**config.mk**
```make
export PLATFORM = ihp-sg13g2
export DESIGN_NAME = elastic_pipe_queue
export DESIGN_NICKNAME = d
export VERILOG_FILES = /design/src/rtl/elastic_pipe_queue.sv
export SDC_FILE = /design/constraint.sdc
export NUM_CORES = 1
export LEC_CHECK = 0
export BUFFER_PORTS_ARGS = -buffer_cell sg13g2_buf_2
export CAP_MARGIN = 20
export CORE_ASPECT_RATIO = 1.75
export CORE_UTILIZATION = 30
export DETAILED_ROUTE_END_ITERATION = 8
export GPL_TIMING_DRIVEN = 0
export MAX_ROUTING_LAYER = Metal4
export PLACE_DENSITY = 0.56
export SETUP_SLACK_MARGIN = 0.4
export SYNTH_ARGS = -nofsm -noshare
export SYNTH_HDL_FRONTEND = slang
export SYNTH_SLANG_ARGS = --single-unit
```
**constraint.sdc**
```tcl
create_clock -name clk_i -period 0.9 [get_ports clk_i]
set_input_delay 0.09 -clock clk_i [delete_from_list [all_inputs] [get_ports clk_i]]
set_output_delay 0.09 -clock clk_i [all_outputs]
set_load 0.01 [all_outputs]
```
**src/rtl/elastic_pipe_queue.sv**
```systemverilog
// Elastic register pipeline with per-stage valid bits and valid/ready on both ends.
// Bubbles collapse under head backpressure; occupancy is tracked in a register.
module elastic_pipe_queue #(
    parameter int unsigned DATA_WIDTH = 8,
    parameter int unsigned PIPE_DEPTH = 4,
    parameter int unsigned CNT_W      = $clog2(PIPE_DEPTH + 1)
) (
    input  logic                  clk_i,
    input  logic                  rst_i,
    input  logic                  flush_i,
    input  logic                  valid_i,
    output logic                  ready_o,
    input  logic [DATA_WIDTH-1:0] data_i,
    output logic                  valid_o,
    input  logic                  ready_i,
    output logic [DATA_WIDTH-1:0] data_o,
    output logic [CNT_W-1:0]      count_o,
    output logic                  empty_o,
    output logic                  full_o
);

    localparam int H = PIPE_DEPTH - 1;

    logic [PIPE_DEPTH-1:0]                 vld_q, vld_d;
    logic [PIPE_DEPTH-1:0][DATA_WIDTH-1:0] data_q, data_d;
    logic [CNT_W-1:0]                      count_q, count_d;
    logic [PIPE_DEPTH-1:0]                 adv;
    logic                                  free0;
    logic                                  push, pop;

    // Walk from the head back to stage 0, carrying "next stage is free" as f.
    always_comb begin
        logic f;
        adv = '0;
        f   = 1'b0;
        for (int i = H; i >= 0; i--) begin
            adv[i] = vld_q[i] & ((i == H) ? ready_i : f);
            f      = ~vld_q[i] | adv[i];
        end
        free0 = f;
    end

    assign ready_o = free0 & ~flush_i & ~rst_i;
    assign push    = valid_i & ready_o;
    assign pop     = vld_q[H] & ready_i;

    always_comb begin
        vld_d   = vld_q;
        data_d  = data_q;
        count_d = count_q + CNT_W'(push) - CNT_W'(pop);
        vld_d[0] = push | (vld_q[0] & ~adv[0]);
        if (push) data_d[0] = data_i;
        for (int i = 1; i < PIPE_DEPTH; i++) begin
            vld_d[i] = adv[i-1] | (vld_q[i] & ~adv[i]);
            if (adv[i-1]) data_d[i] = data_q[i-1];
        end
        if (flush_i) begin
            vld_d   = '0;
            data_d  = '0;
            count_d = '0;
        end
    end

    always_ff @(posedge clk_i) begin
        if (rst_i) begin
            vld_q   <= '0;
            data_q  <= '0;
            count_q <= '0;
        end else begin
            vld_q   <= vld_d;
            data_q  <= data_d;
            count_q <= count_d;
        end
    end

    assign valid_o = vld_q[H];
    assign data_o  = data_q[H];
    assign count_o = count_q;
    assign empty_o = (count_q == '0);
    assign full_o  = (count_q == CNT_W'(PIPE_DEPTH));

endmodule

```
* Yosys cells after proc, flatten, opt, wreduce, memory -nomap -nowiden
Cells that the tools add are included.
Word-level totals: word-level logic and storage cells 40, bits in registers 39, output and inout port bits 15, input port bits 13
Cells by class: reductions and logical operators 2, eq/ne operators 1, add/subtract/negate cells 2, bitwise gates (word level) 29
Operators with widths (number):
- bitwise AND 1 bit | 11
- NOT 1 bit | 10
- OR 1 bit | 8
- adder 3 x 1 -> 3 bit | 1
- equality test 3 bit, second input constant | 1
- zero test 3 bit | 1
- subtractor 3 x 1 -> 3 bit | 1
- OR reduction 2 bit | 1

* Logic depth before layout (Yosys ltp)
Gate-level depths: netlist of run 1.
word-level depth 13, depth in mapped cells 7, depth with buffers taken out 5

* Worst setup path before layout of run 1
OpenSTA, ideal clock, no wires.
path type reg-to-reg, start point register vld_q[3], end point register count_q[0], in the netlist count_o[0], data required time 776 ps, clock period less this slack 1043 ps, library setup time 124 ps, data arrival time 919 ps, path slack -143 ps, stages on the path, launching flop included 8, path through dfrbpq_1 -> nor2b_2 -> and4_1 -> buf_2 -> nand2b_1 -> buf_8 -> xnor2_1 -> nor2_1
Between the ends: word-level cells in the longest chain between the ends 13
RTL lines:
- start, declared | line 24 | logic [PIPE_DEPTH-1:0] vld_q, vld_d;
- start signal, assigned | line 70 | vld_q <= vld_d;
- bitwise AND 1 bit or NOT 1 bit (tied branches) | line 37, 45, 38
- OR 1 bit | line 38 | f = ~vld_q[i] | adv[i];
- bitwise AND 1 bit | line 37 | adv[i] = vld_q[i] & ((i == H) ? ready_i : f);
- OR 1 bit | line 38
- bitwise AND 1 bit | line 37
- OR 1 bit | line 38
- bitwise AND 1 bit | line 37
- OR 1 bit | line 38
- bitwise AND 1 bit (2 in a row) | line 43 | assign ready_o = free0 & ~flush_i & ~rst_i;
- bitwise AND 1 bit | line 44 | assign push = valid_i & ready_o;
- adder 3 x 1 -> 3 bit | line 50 | count_d = count_q + CNT_W'(push) - CNT_W'(pop);
- subtractor 3 x 1 -> 3 bit * | line 50
- end signal, assigned | line 72 | count_q <= count_d;
- end, declared | line 26 | logic [CNT_W-1:0] count_q, count_d;
Mark *: on every way between the ends. The rest lies on a longest branch, timed or not. A chain may end at the register's enable or synchronous reset.

* Worst setup path in the final report of run 1
start point register vld_q[3], end point register data_q[3] in the netlist's numbering
Between the ends: word-level cells in the longest chain between the ends 11
RTL lines:
- bitwise AND 1 bit or NOT 1 bit (tied branches) | line 37, 38
- OR 1 bit * | line 38
- bitwise AND 1 bit * | line 37
- OR 1 bit * | line 38
- bitwise AND 1 bit * | line 37
- OR 1 bit * | line 38
- bitwise AND 1 bit * | line 37
- OR 1 bit * | line 38
- bitwise AND 1 bit * (2 in a row) | line 43
- bitwise AND 1 bit * | line 44
- end signal, assigned | line 71 | data_q <= data_d;
- end, declared | line 25 | logic [PIPE_DEPTH-1:0][DATA_WIDTH-1:0] data_q, data_d;
Marks and branches as above.

==> run summary, run 1 <==
status = finished, violations left
failing checks = setup timing
Min Clock Period, post-route = 1.04 ns
crit-path cells = nor2b_2 > and4_1 > buf_8 > nand2b_1 > buf_8 > buf_16 > nand2_2 > a21oi_2
Area contributors post-synth = dfrbpq_1 (60%), nand2_1 (13%), a21oi_1 (9.6%)
TritonCTS Buffers = 9
Worst-path clk slew = 0.04 ns
Place WS = -0.402 ns
die area = 19400 sq um
GR Overflow Total = 0
Synth top area share = 0.596
CTS HTree Levels = 3
max-fanout violation count = 0
Clock Sink Count = 39
Ports = 28
CTS root buf = buf_4
final setup TNS = -2.69 ns
Total Power = 3.37 mW
Hold Violations, Final = 0
initial antenna violation count = 0
Yosys top cell by area = dfrbpq_1
Slew @ Worst Pin = 0.305 ns
# port buffers = 27
Req. time, crit path = 0.99 ns
CTS Hold Bufs = 0
crit-path max FO = 8
power density over cell area = 764 nW/um^2
CP peak stage delay = 0.19 ns
DIE HEIGHT = 172 um
RSZ-0062 raised after global routing = yes
# setup viols final = 36
Synth Instances = 195
TritonRoute pass-1 iters = 4
Post-Route Skew = 0.00548 ns
first-pass GRT wire length = 8.46 mm
Skew-Pair Late Insertion Delay = 0.22 ns
peak supply drop = 5.36 mV
Iteration-0 DRC Markers = 46
Synth Cell Area = 3210 sq um
Setup WS post-layout = -0.143 ns
Top Family by Delay on Critical Path = simple AND/OR/NAND/NOR gates
total wire length = 5.22 mm
period utilization = 1.16
Via density = 4.52
area growth from synthesis to layout = 37.5%
share of cells above drive strength 1 = 0.244
worst path bufs/invs = 3
synthesized flop and latch total = 39
Initial Utilization = 0.312
startpoint types = register
crit end category = register
ANT cells = 0
Detail Placement HPWL = 3.92 mm
CP dominant cell by count = buf_8
fin util = 0.429
CP max-delay cell = dfrbpq_2
Synth warnings = 1
highest clock rate = 959 MHz
Rel. slew slack = 0.878
TritonCTS clock tree = done
via count = 1389
Final Max Tran Viols = 0
routability cong. = 0.560
most common cell after layout, fill and taps aside = nand2_1
pin count of the biggest net entering global routing = 9
arrival time at the worst endpoint = 1.14 ns
CTS Buffer Depth = 2
Mean Syn Cell Area = 16.5 sq um
Die W = 113 um
Net count, final = 315
Core ar. = 10300 sq um
Yosys cell types = 24
ANT nets after route = 0
DRC violations left = 0
worst hold path type = in2reg
commonest cells after routing, fill and taps aside = nand2_1 (48), buf_1 (42), tiehi (39)
Pleak = 386 nW
DR WL/cell = 17.0 um
Overall Global Routing Usage = 0.0565
via count of the first global-routing pass = 1484
sequential fraction of the synthesis area = 0.596
Site Rows = 35
max_cap viols = 0
CP Class = reg2reg
Tap Count = 0
-- synthesized netlist by cell type --
| cell type | count |
|---|---|
| a21oi_1 | 34 |
| and2_1 | 2 |
| and4_1 | 1 |
| buf_1 | 15 |
| buf_2 | 1 |
| buf_8 | 1 |
| dfrbpq_1 | 39 |
| inv_1 | 5 |
| mux2_1 | 1 |
| nand2_1 | 59 |
| nand2_2 | 1 |
| nand2b_1 | 3 |
| nand3_1 | 10 |
| nand4_1 | 1 |
| nor2_1 | 11 |
| nor2b_1 | 1 |
| nor2b_2 | 1 |
| nor3_1 | 2 |
| o21ai_1 | 1 |
| or2_1 | 1 |
| or3_1 | 1 |
| tiehi | 1 |
| xnor2_1 | 2 |
| xor2_1 | 1 |
-- cell families (layout without fill, tap and decap cells) --
family	count (synthesis)	in the layout	share of synthesized area
AO/OA/AOI/OAI	35	35	0.0990
XOR/XNOR	3	3	0.0136
buffers and inverters	22	96	0.0526
flip-flops	39	39	0.596
multiplexers	1	1	0.00566
other	1	39	0.00226
AND/OR/NAND/NOR	94	94	0.231
-- through the flow --
step | hold slack (ns) | cells | instance area (sq um)
global placement | 0.257 | 260 | 3770
detailed placement | 0.267 | 267 | 3820
finish | 0.0415 | 307 | 4410
global route | 0.0246 | 307 | 4410
floorplan | 0.191 | 233 | 3530
CTS | 0.0258 | 298 | 4280
-- worst paths after layout --
| kind | start | end | slack [ns] | cells after the start |
|---|---|---|---|---|
| max | vld_q[3] | data_q[3] | -0.14 | 8 |
| max reg2reg | vld_q[3] | data_q[3] | -0.14 | 8 |
| min reg2reg | data_q[23] | data_o[7] | 0.29 | 2 |
| min | data_i[5] | data_q[5] | 0.04 | 3 |
-- sequential cells by signal, indices dropped and copies added, names as in the netlist --
register and count:
count_o 3, data_o 8, data_q 24, vld_q 4
-- power by group --
| group | internal [mW] | switching, mW |
|---|---|---|
| clock | 0.444 | 0.397 |
| sequential | 2.36 | 0.00871 |
| combinational | 0.0710 | 0.0866 |
-- repair_timing --
item                                    CTS  global route
endpoints found under the setup margin   54            54
pin swaps                                13             5
gates resized for setup                  23            13
setup buffers                            15             9
-- worst min-delay path, cell delays in order --
cell     delay (ns)
buf_2          0.06
nand2_1        0.04
a21oi_2        0.04
-- metal layers --
layer	GRT usage	wire, um	share of wire
Metal3	0.0511	1760	0.34
Metal4	0	97	0.019
Metal5	-	0	0
Metal2	0.120	3370	0.64
-- cell type report --
cell class | count | area, sq um
Timing Repair Buffer | 58 | 599
Tie cell | 39 | 283
Sequential cell | 39 | 1920
Fill cell | 648 | 5880
Clock buffer | 15 | 174
Clock inverter | 1 | 5.44
Buffer | 17 | 189
Inverter | 5 | 27.2
Multi-Input combinational cell | 133 | 1220
Power figures use the tool's default switching activity.
==> run 2: changes to the inputs <==
--- a/config.mk
+++ b/config.mk
@@ -9,10 +9,11 @@
 export CAP_MARGIN = 20
 export CORE_ASPECT_RATIO = 1.75
 export CORE_UTILIZATION = 30
+export CTS_BUF_LIST = sg13g2_buf_4 sg13g2_buf_8
 export DETAILED_ROUTE_END_ITERATION = 8
 export GPL_TIMING_DRIVEN = 0
 export MAX_ROUTING_LAYER = Metal4
-export PLACE_DENSITY = 0.56
+export PLACE_DENSITY = 0.54
 export SETUP_SLACK_MARGIN = 0.4
 export SYNTH_ARGS = -nofsm -noshare
 export SYNTH_HDL_FRONTEND = slang
==> constraint.sdc (replaced) <==
create_clock -name clk_i -period 1 [get_ports clk_i]
set_input_delay 0.1 -clock clk_i [delete_from_list [all_inputs] [get_ports clk_i]]
set_output_delay 0.1 -clock clk_i [all_outputs]
set_load 0.01 [all_outputs]
==> run summary, run 2 (synthesized netlist as in run 1, its figures left out) <==
status = finished, violations left
failing checks = setup timing
peak supply drop = 5.54 mV (+3.3%)
TritonRoute pass-1 iters = 4 (unchanged)
routability cong. = 0.559 (about the same)
via count of the first global-routing pass = 1469 (-1.0%)
worst hold path type = in2reg
Site Rows = 35 (unchanged)
Skew-Pair Late Insertion Delay = 0.23 ns (about the same)
crit-path max FO = 8 (unchanged)
max_cap viols = 0 (unchanged)
RSZ-0062 raised after global routing = yes
Clock Sink Count = 39 (unchanged)
crit end category = register
routed wl Metal3 = 1.65 mm (-6.4%)
WL Metal2 = 3.53 mm (+4.9%)
CTS Buffer Depth = 2 (unchanged)
power density over cell area = 690 nW/um^2 (-9.6%)
Pleak = 386 nW (+0.12%)
cells on worst reg2reg path = 8 (unchanged)
CTS root buf = buf_4
Via density = 4.60 (+1.7%)
TritonCTS Buffers = 9 (unchanged)
final setup TNS = -0.278 ns (+2.41 ns)
GR Overflow Total = 0 (unchanged)
WHS = 0.0457 ns (+0.00422 ns)
Detail Placement HPWL = 3.92 mm (about the same)
crit path from = vld_q[3]
Slew @ Worst Pin = 0.312 ns (+0.00703 ns)
Top reg by flops = data_q
most common cell after layout, fill and taps aside = nand2_1
# setup viols final = 11 (-69%)
TritonCTS clock tree = done
fin util = 0.414 (-0.0152)
Die W = 113 um (unchanged)
commonest cells after routing, fill and taps aside = nand2_1 (49), tiehi (39), buf_1 (36), dfrbpq_1 (36), buf_2 (28)
die area = 19400 sq um (unchanged)
Worst-path clk slew = 0.04 ns (about the same)
DR WL/cell = 17.6 um (+3.6%)
Metal4 WL post-DR = 40 um (-59%)
reg2reg start = vld_q[3]
highest clock rate = 964 MHz (+0.48%)
Req. time, crit path = 1.12 ns (+0.13 ns)
startpoint types = register
Largest register FFs = 24 (unchanged)
Core ar. = 10300 sq um (unchanged)
share of cells above drive strength 1 = 0.240 (-0.00443)
CTS HTree Levels = 3 (unchanged)
setup slack, reg-to-reg = -0.04 ns (+0.11 ns)
reg2reg end = count_o[0]
Final Max Tran Viols = 0 (unchanged)
DRC violations left = 0 (unchanged)
Place WS = -0.302 ns (+0.0995 ns)
Total Power = 2.94 mW (-13%)
Post-Route Skew = 0.00414 ns (-0.00134 ns)
Net count, final = 310 (-1.6%)
Iteration-0 DRC Markers = 38 (-17%)
first-pass GRT wire length = 8.44 mm (-0.26%)
max-fanout violation count = 0 (unchanged)
period utilization = 1.04 (-0.121)
area growth from synthesis to layout = 32.6%
Min Clock Period, post-route = 1.04 ns (-0.00502 ns)
CP Class = reg2reg
Initial Utilization = 0.312 (unchanged)
Overall Global Routing Usage = 0.0568 (+0.000297)
DIE HEIGHT = 172 um (unchanged)
ANT nets after route = 0 (unchanged)
# port buffers = 27 (unchanged)
total wire length = 5.22 mm (about the same)
via count = 1362 (-1.9%)
Setup WS post-layout = -0.0378 ns (+0.105 ns)
Tap Count = 0 (unchanged)
Hold Violations, Final = 0 (unchanged)
CTS Hold Bufs = 0 (unchanged)
crit path to = count_o[0]
Ports = 28 (unchanged)
ANT cells = 0 (unchanged)
initial antenna violation count = 0 (unchanged)
pin count of the biggest net entering global routing = 9 (unchanged)
arrival time at the worst endpoint = 1.15 ns (about the same)
Rel. slew slack = 0.876 (-0.00280)
==> run 2: cell type report <==
class / count / area (sq um)
multi-input combinational: 133 / 1220
clock inverter: 1 / 5.44
fill: 682 / 6030
sequential: 39 / 1920
clock buffer: 9 / 131
tie: 39 / 283
inverter: 5 / 27.2
buffer: 17 / 172
timing repair buffer: 53 / 497
==> run 2: layer usage <==
layer	vias up	GRT usage	part of all wire
Metal1	826	-	-
Metal2	532	0.125	0.68
Metal3	4	0.0479	0.32
Metal4	0	0	0.0077
Metal5	-	-	0
==> run 2: worst min path at each step <==
stage,cells after the start,start,endpoint,slack (ns)
final,3,data_i[7],data_q[7],0.05
after floorplan,2,data_i[0],data_q[0],0.21
after CTS,3,data_i[2],data_q[2],0.03
after detailed placement,3,data_i[2],data_q[2],0.27
after global placement,3,data_i[2],data_q[2],0.27
after global routing,3,data_i[7],data_q[7],0.01
==> run 2: metrics by stage <==
| step | cell area, sq um | std cells |
|---|---|---|
| after global placement | 3750 | 260 |
| after CTS | 4210 | 294 |
| final | 4250 | 296 |
| after detailed placement | 3800 | 267 |
| after floorplan | 3510 | 233 |
| after global routing | 4250 | 296 |
==> run 2: power breakdown <==
part / switching (mW) / internal, mW / total (mW)
registers: 0.00775 / 2.13 / 2.13
logic: 0.0768 / 0.0540 / 0.131
clock network: 0.339 / 0.332 / 0.672
==> run 2: critical path, cell delays in order (launching register included) <==
cell      delay, ns
dfrbpq_2       0.19
nor2b_2        0.11
and4_1         0.18
buf_8          0.09
nand2b_2       0.09
buf_8          0.08
buf_16         0.07
xnor2_1        0.09
nor2_1         0.04
==> run 2: repair_timing <==
| item | 4_1_cts | 5_1_grt |
|---|---|---|
| setup buffers | 17 | 2 |
| setup endpoints to repair | 53 | 54 |
| gates resized for setup | 26 | 8 |
| pin swaps | 15 | 3 |
==> run 3: changes to the inputs <==
--- a/config.mk
+++ b/config.mk
@@ -5,16 +5,17 @@
 export SDC_FILE = /design/constraint.sdc
 export NUM_CORES = 1
 export LEC_CHECK = 0
-export BUFFER_PORTS_ARGS = -buffer_cell sg13g2_buf_2
 export CAP_MARGIN = 20
 export CORE_ASPECT_RATIO = 1.75
 export CORE_UTILIZATION = 30
 export CTS_BUF_LIST = sg13g2_buf_4 sg13g2_buf_8
 export DETAILED_ROUTE_END_ITERATION = 8
+export DONT_BUFFER_PORTS = 1
 export GPL_TIMING_DRIVEN = 0
 export MAX_ROUTING_LAYER = Metal4
-export PLACE_DENSITY = 0.54
+export PLACE_DENSITY = 0.51
 export SETUP_SLACK_MARGIN = 0.4
 export SYNTH_ARGS = -nofsm -noshare
 export SYNTH_HDL_FRONTEND = slang
 export SYNTH_SLANG_ARGS = --single-unit
+export TNS_END_PERCENT = 20
==> run summary, run 3 (synthesized netlist as in run 1, its figures left out) <==
Seq pwr share = 0.716 (-0.011)
Clock Sink Count = 39 (unchanged)
power density over cell area = 724 nW/um^2 (+4.9%)
die area = 19400 sq um (unchanged)
Overall Global Routing Usage = 0.0562 (-0.000668)
DIE HEIGHT = 172 um (unchanged)
Slew @ Worst Pin = 0.313 ns (+0.00149 ns)
Pleak = 396 nW (+2.3%)
CTS Buffer Depth = 2 (unchanged)
GR Overflow Total = 0 (unchanged)
Final Max Tran Viols = 0 (unchanged)
startpoint types = register
Detail Placement HPWL = 3.86 mm (-1.5%)
Clock Power Share = 0.243 (+0.014)
setup slack, reg-to-reg = -0.09 ns (-0.05 ns)
worst hold path type = in2reg
Skew-Pair Late Insertion Delay = 0.23 ns (about the same)
DR WL/cell = 18.6 um (+5.5%)
WHS = 0.124 ns (+0.0786 ns)
period utilization = 1.09 (+0.0550)
Combinational Power Share = 0.042 (-0.003)
ANT cells = 0 (unchanged)
Core ar. = 10300 sq um (unchanged)
via count = 1299 (-4.6%)
highest clock rate = 915 MHz (-5.0%)
max_cap viols = 0 (unchanged)
DRC violations left = 0 (unchanged)
share of cells above drive strength 1 = 0.176 (-0.0640)
via count of the first global-routing pass = 1338 (-8.9%)
Top reg by flops = data_q
Req. time, crit path = 1.11 ns (about the same)
first-pass GRT wire length = 8.28 mm (-1.9%)
most common cell after layout, fill and taps aside = nand2_1
TritonCTS clock tree = done
Placed Area = 3540 sq um (-7.0%)
Initial Utilization = 0.312 (unchanged)
RSZ-0062 raised after global routing = yes
crit-path max FO = 8 (unchanged)
Setup WS post-layout = -0.0928 ns (-0.0550 ns)
arrival time at the worst endpoint = 1.20 ns (+0.05 ns)
FILL cells = 686 (+0.59%)
crit end category = register
ANT nets after route = 0 (unchanged)
Min Clock Period, post-route = 1.09 ns (+0.0550 ns)
Pint = 2.53 mW (+0.69%)
Total Power = 2.98 mW (+1.5%)
TritonRoute pass-1 iters = 4 (unchanged)
# port buffers = 0 (-100%)
commonest cells after routing, fill and taps aside = nand2_1 (51), tiehi (39), dfrbpq_1 (35)
Tap Count = 0 (unchanged)
area growth from synthesis to layout = 28.3%
CP Class = reg2reg
Iteration-0 DRC Markers = 42 (+11%)
Post-Route Skew = 0.00554 ns (+0.00140 ns)
Ports = 28 (unchanged)
status = finished, violations left
initial antenna violation count = 0 (unchanged)
Die W = 113 um (unchanged)
sw frac = 0.151 (+0.00643)
CTS HTree Levels = 3 (unchanged)
max-fanout violation count = 0 (unchanged)
pin count of the biggest net entering global routing = 9 (unchanged)
Largest register FFs = 24 (unchanged)
Worst-path clk slew = 0.04 ns (about the same)
Hold Violations, Final = 0 (unchanged)
fin util = 0.400 (-0.0136)
TritonCTS Buffers = 9 (unchanged)
Site Rows = 35 (unchanged)
routability cong. = 0.561 (+0.30%)
post-route cell area = 4120 sq um (-3.3%)
# setup viols final = 23 (+12)
total wire length = 5.08 mm (-2.7%)
peak supply drop = 15.9 mV (+190%)
Via density = 4.76 (+3.4%)
Rel. slew slack = 0.875 (about the same)
Net count, final = 281 (-9.4%)
CTS root buf = buf_4
failing checks = setup timing
switching power = 0.449 mW (+6.0%)
run 3: cell types whose count changed in the layout (fill, tap and decap cells not counted), moves of 2 or more:
cell / change
nand2_1: +2
nor2_2: -2
buf_1: -20
nand2_2: -2
nor2_1: +2
inv_1: +6
dlygate4sd3_1: +9
buf_2: -19
run 3: worst paths after layout:
kind / start / depth (start not counted) / endpoint
worst max-delay path: vld_q[3] / 8 / data_q[7]
worst min-delay path: ready_i / 3 / count_o[2]
worst max register to register: vld_q[3] / 8 / data_q[7]
worst min register to register: data_q[21] / 2 / data_o[5]
run 3: power by group through the flow:
| stage | Clock [mW] | Combinational [mW] | Sequential, mW |
|---|---|---|---|
| after floorplan | 0 | 0.0609 | 2.16 |
| after global placement | 0 | 0.0766 | 2.16 |
| after detailed placement | 0 | 0.0820 | 2.16 |
| after CTS | 0.754 | 0.118 | 2.13 |
| after global routing | 0.824 | 0.140 | 2.13 |
| final | 0.723 | 0.124 | 2.13 |
run 3: what timing repair did:
action / 4_1_cts / 5_1_grt
setup endpoints to repair: 51 / 53
pin swaps: 13 / 1
cloned: 0 / 0
setup buffers: 7 / 1
hold endpoints to repair: 9 / 0
gates resized for setup: 31 / 9
hold buffers: 9 / 0
run 3: metrics by stage:
stage / TNS [ns] / setup slack, ns / instances
global placement: -2.47 / -0.163 / 233
global route: -4.41 / -0.177 / 273
floorplan: -0.00392 / -0.00392 / 233
CTS: -1.42 / -0.0819 / 272
detailed placement: -4.31 / -0.340 / 240
finish: -1.39 / -0.0928 / 273
run 3: worst max-delay path, cell delays in order (launching register included):
cell and delay, ns:
dfrbpq_2 0.22, nor2b_2 0.14, and4_1 0.19, buf_8 0.09
nand2b_1 0.08, buf_8 0.08, buf_16 0.07, nand2_1 0.06
a21oi_2 0.06
run 3: cell type report:
| type | instances | area, sq um | area share |
|---|---|---|---|
| sequential | 39 | 1920 | 0.466 |
| multi-input combinational | 133 | 1200 | 0.291 |
| timing repair buffer | 24 | 321 | 0.0780 |
| tie | 39 | 283 | 0.0688 |
| buffer | 17 | 201 | 0.0489 |
| clock buffer | 9 | 131 | 0.0317 |
| clock inverter | 7 | 38.1 | 0.00926 |
| inverter | 5 | 27.2 | 0.00661 |
run 3: layer usage:
metal	vias to the layer above	global-route usage	routed length [um]
Metal5	-	-	0
Metal4	0	0	38
Metal3	8	0.0507	1760
Metal2	518	0.119	3280
Metal1	773	-	-
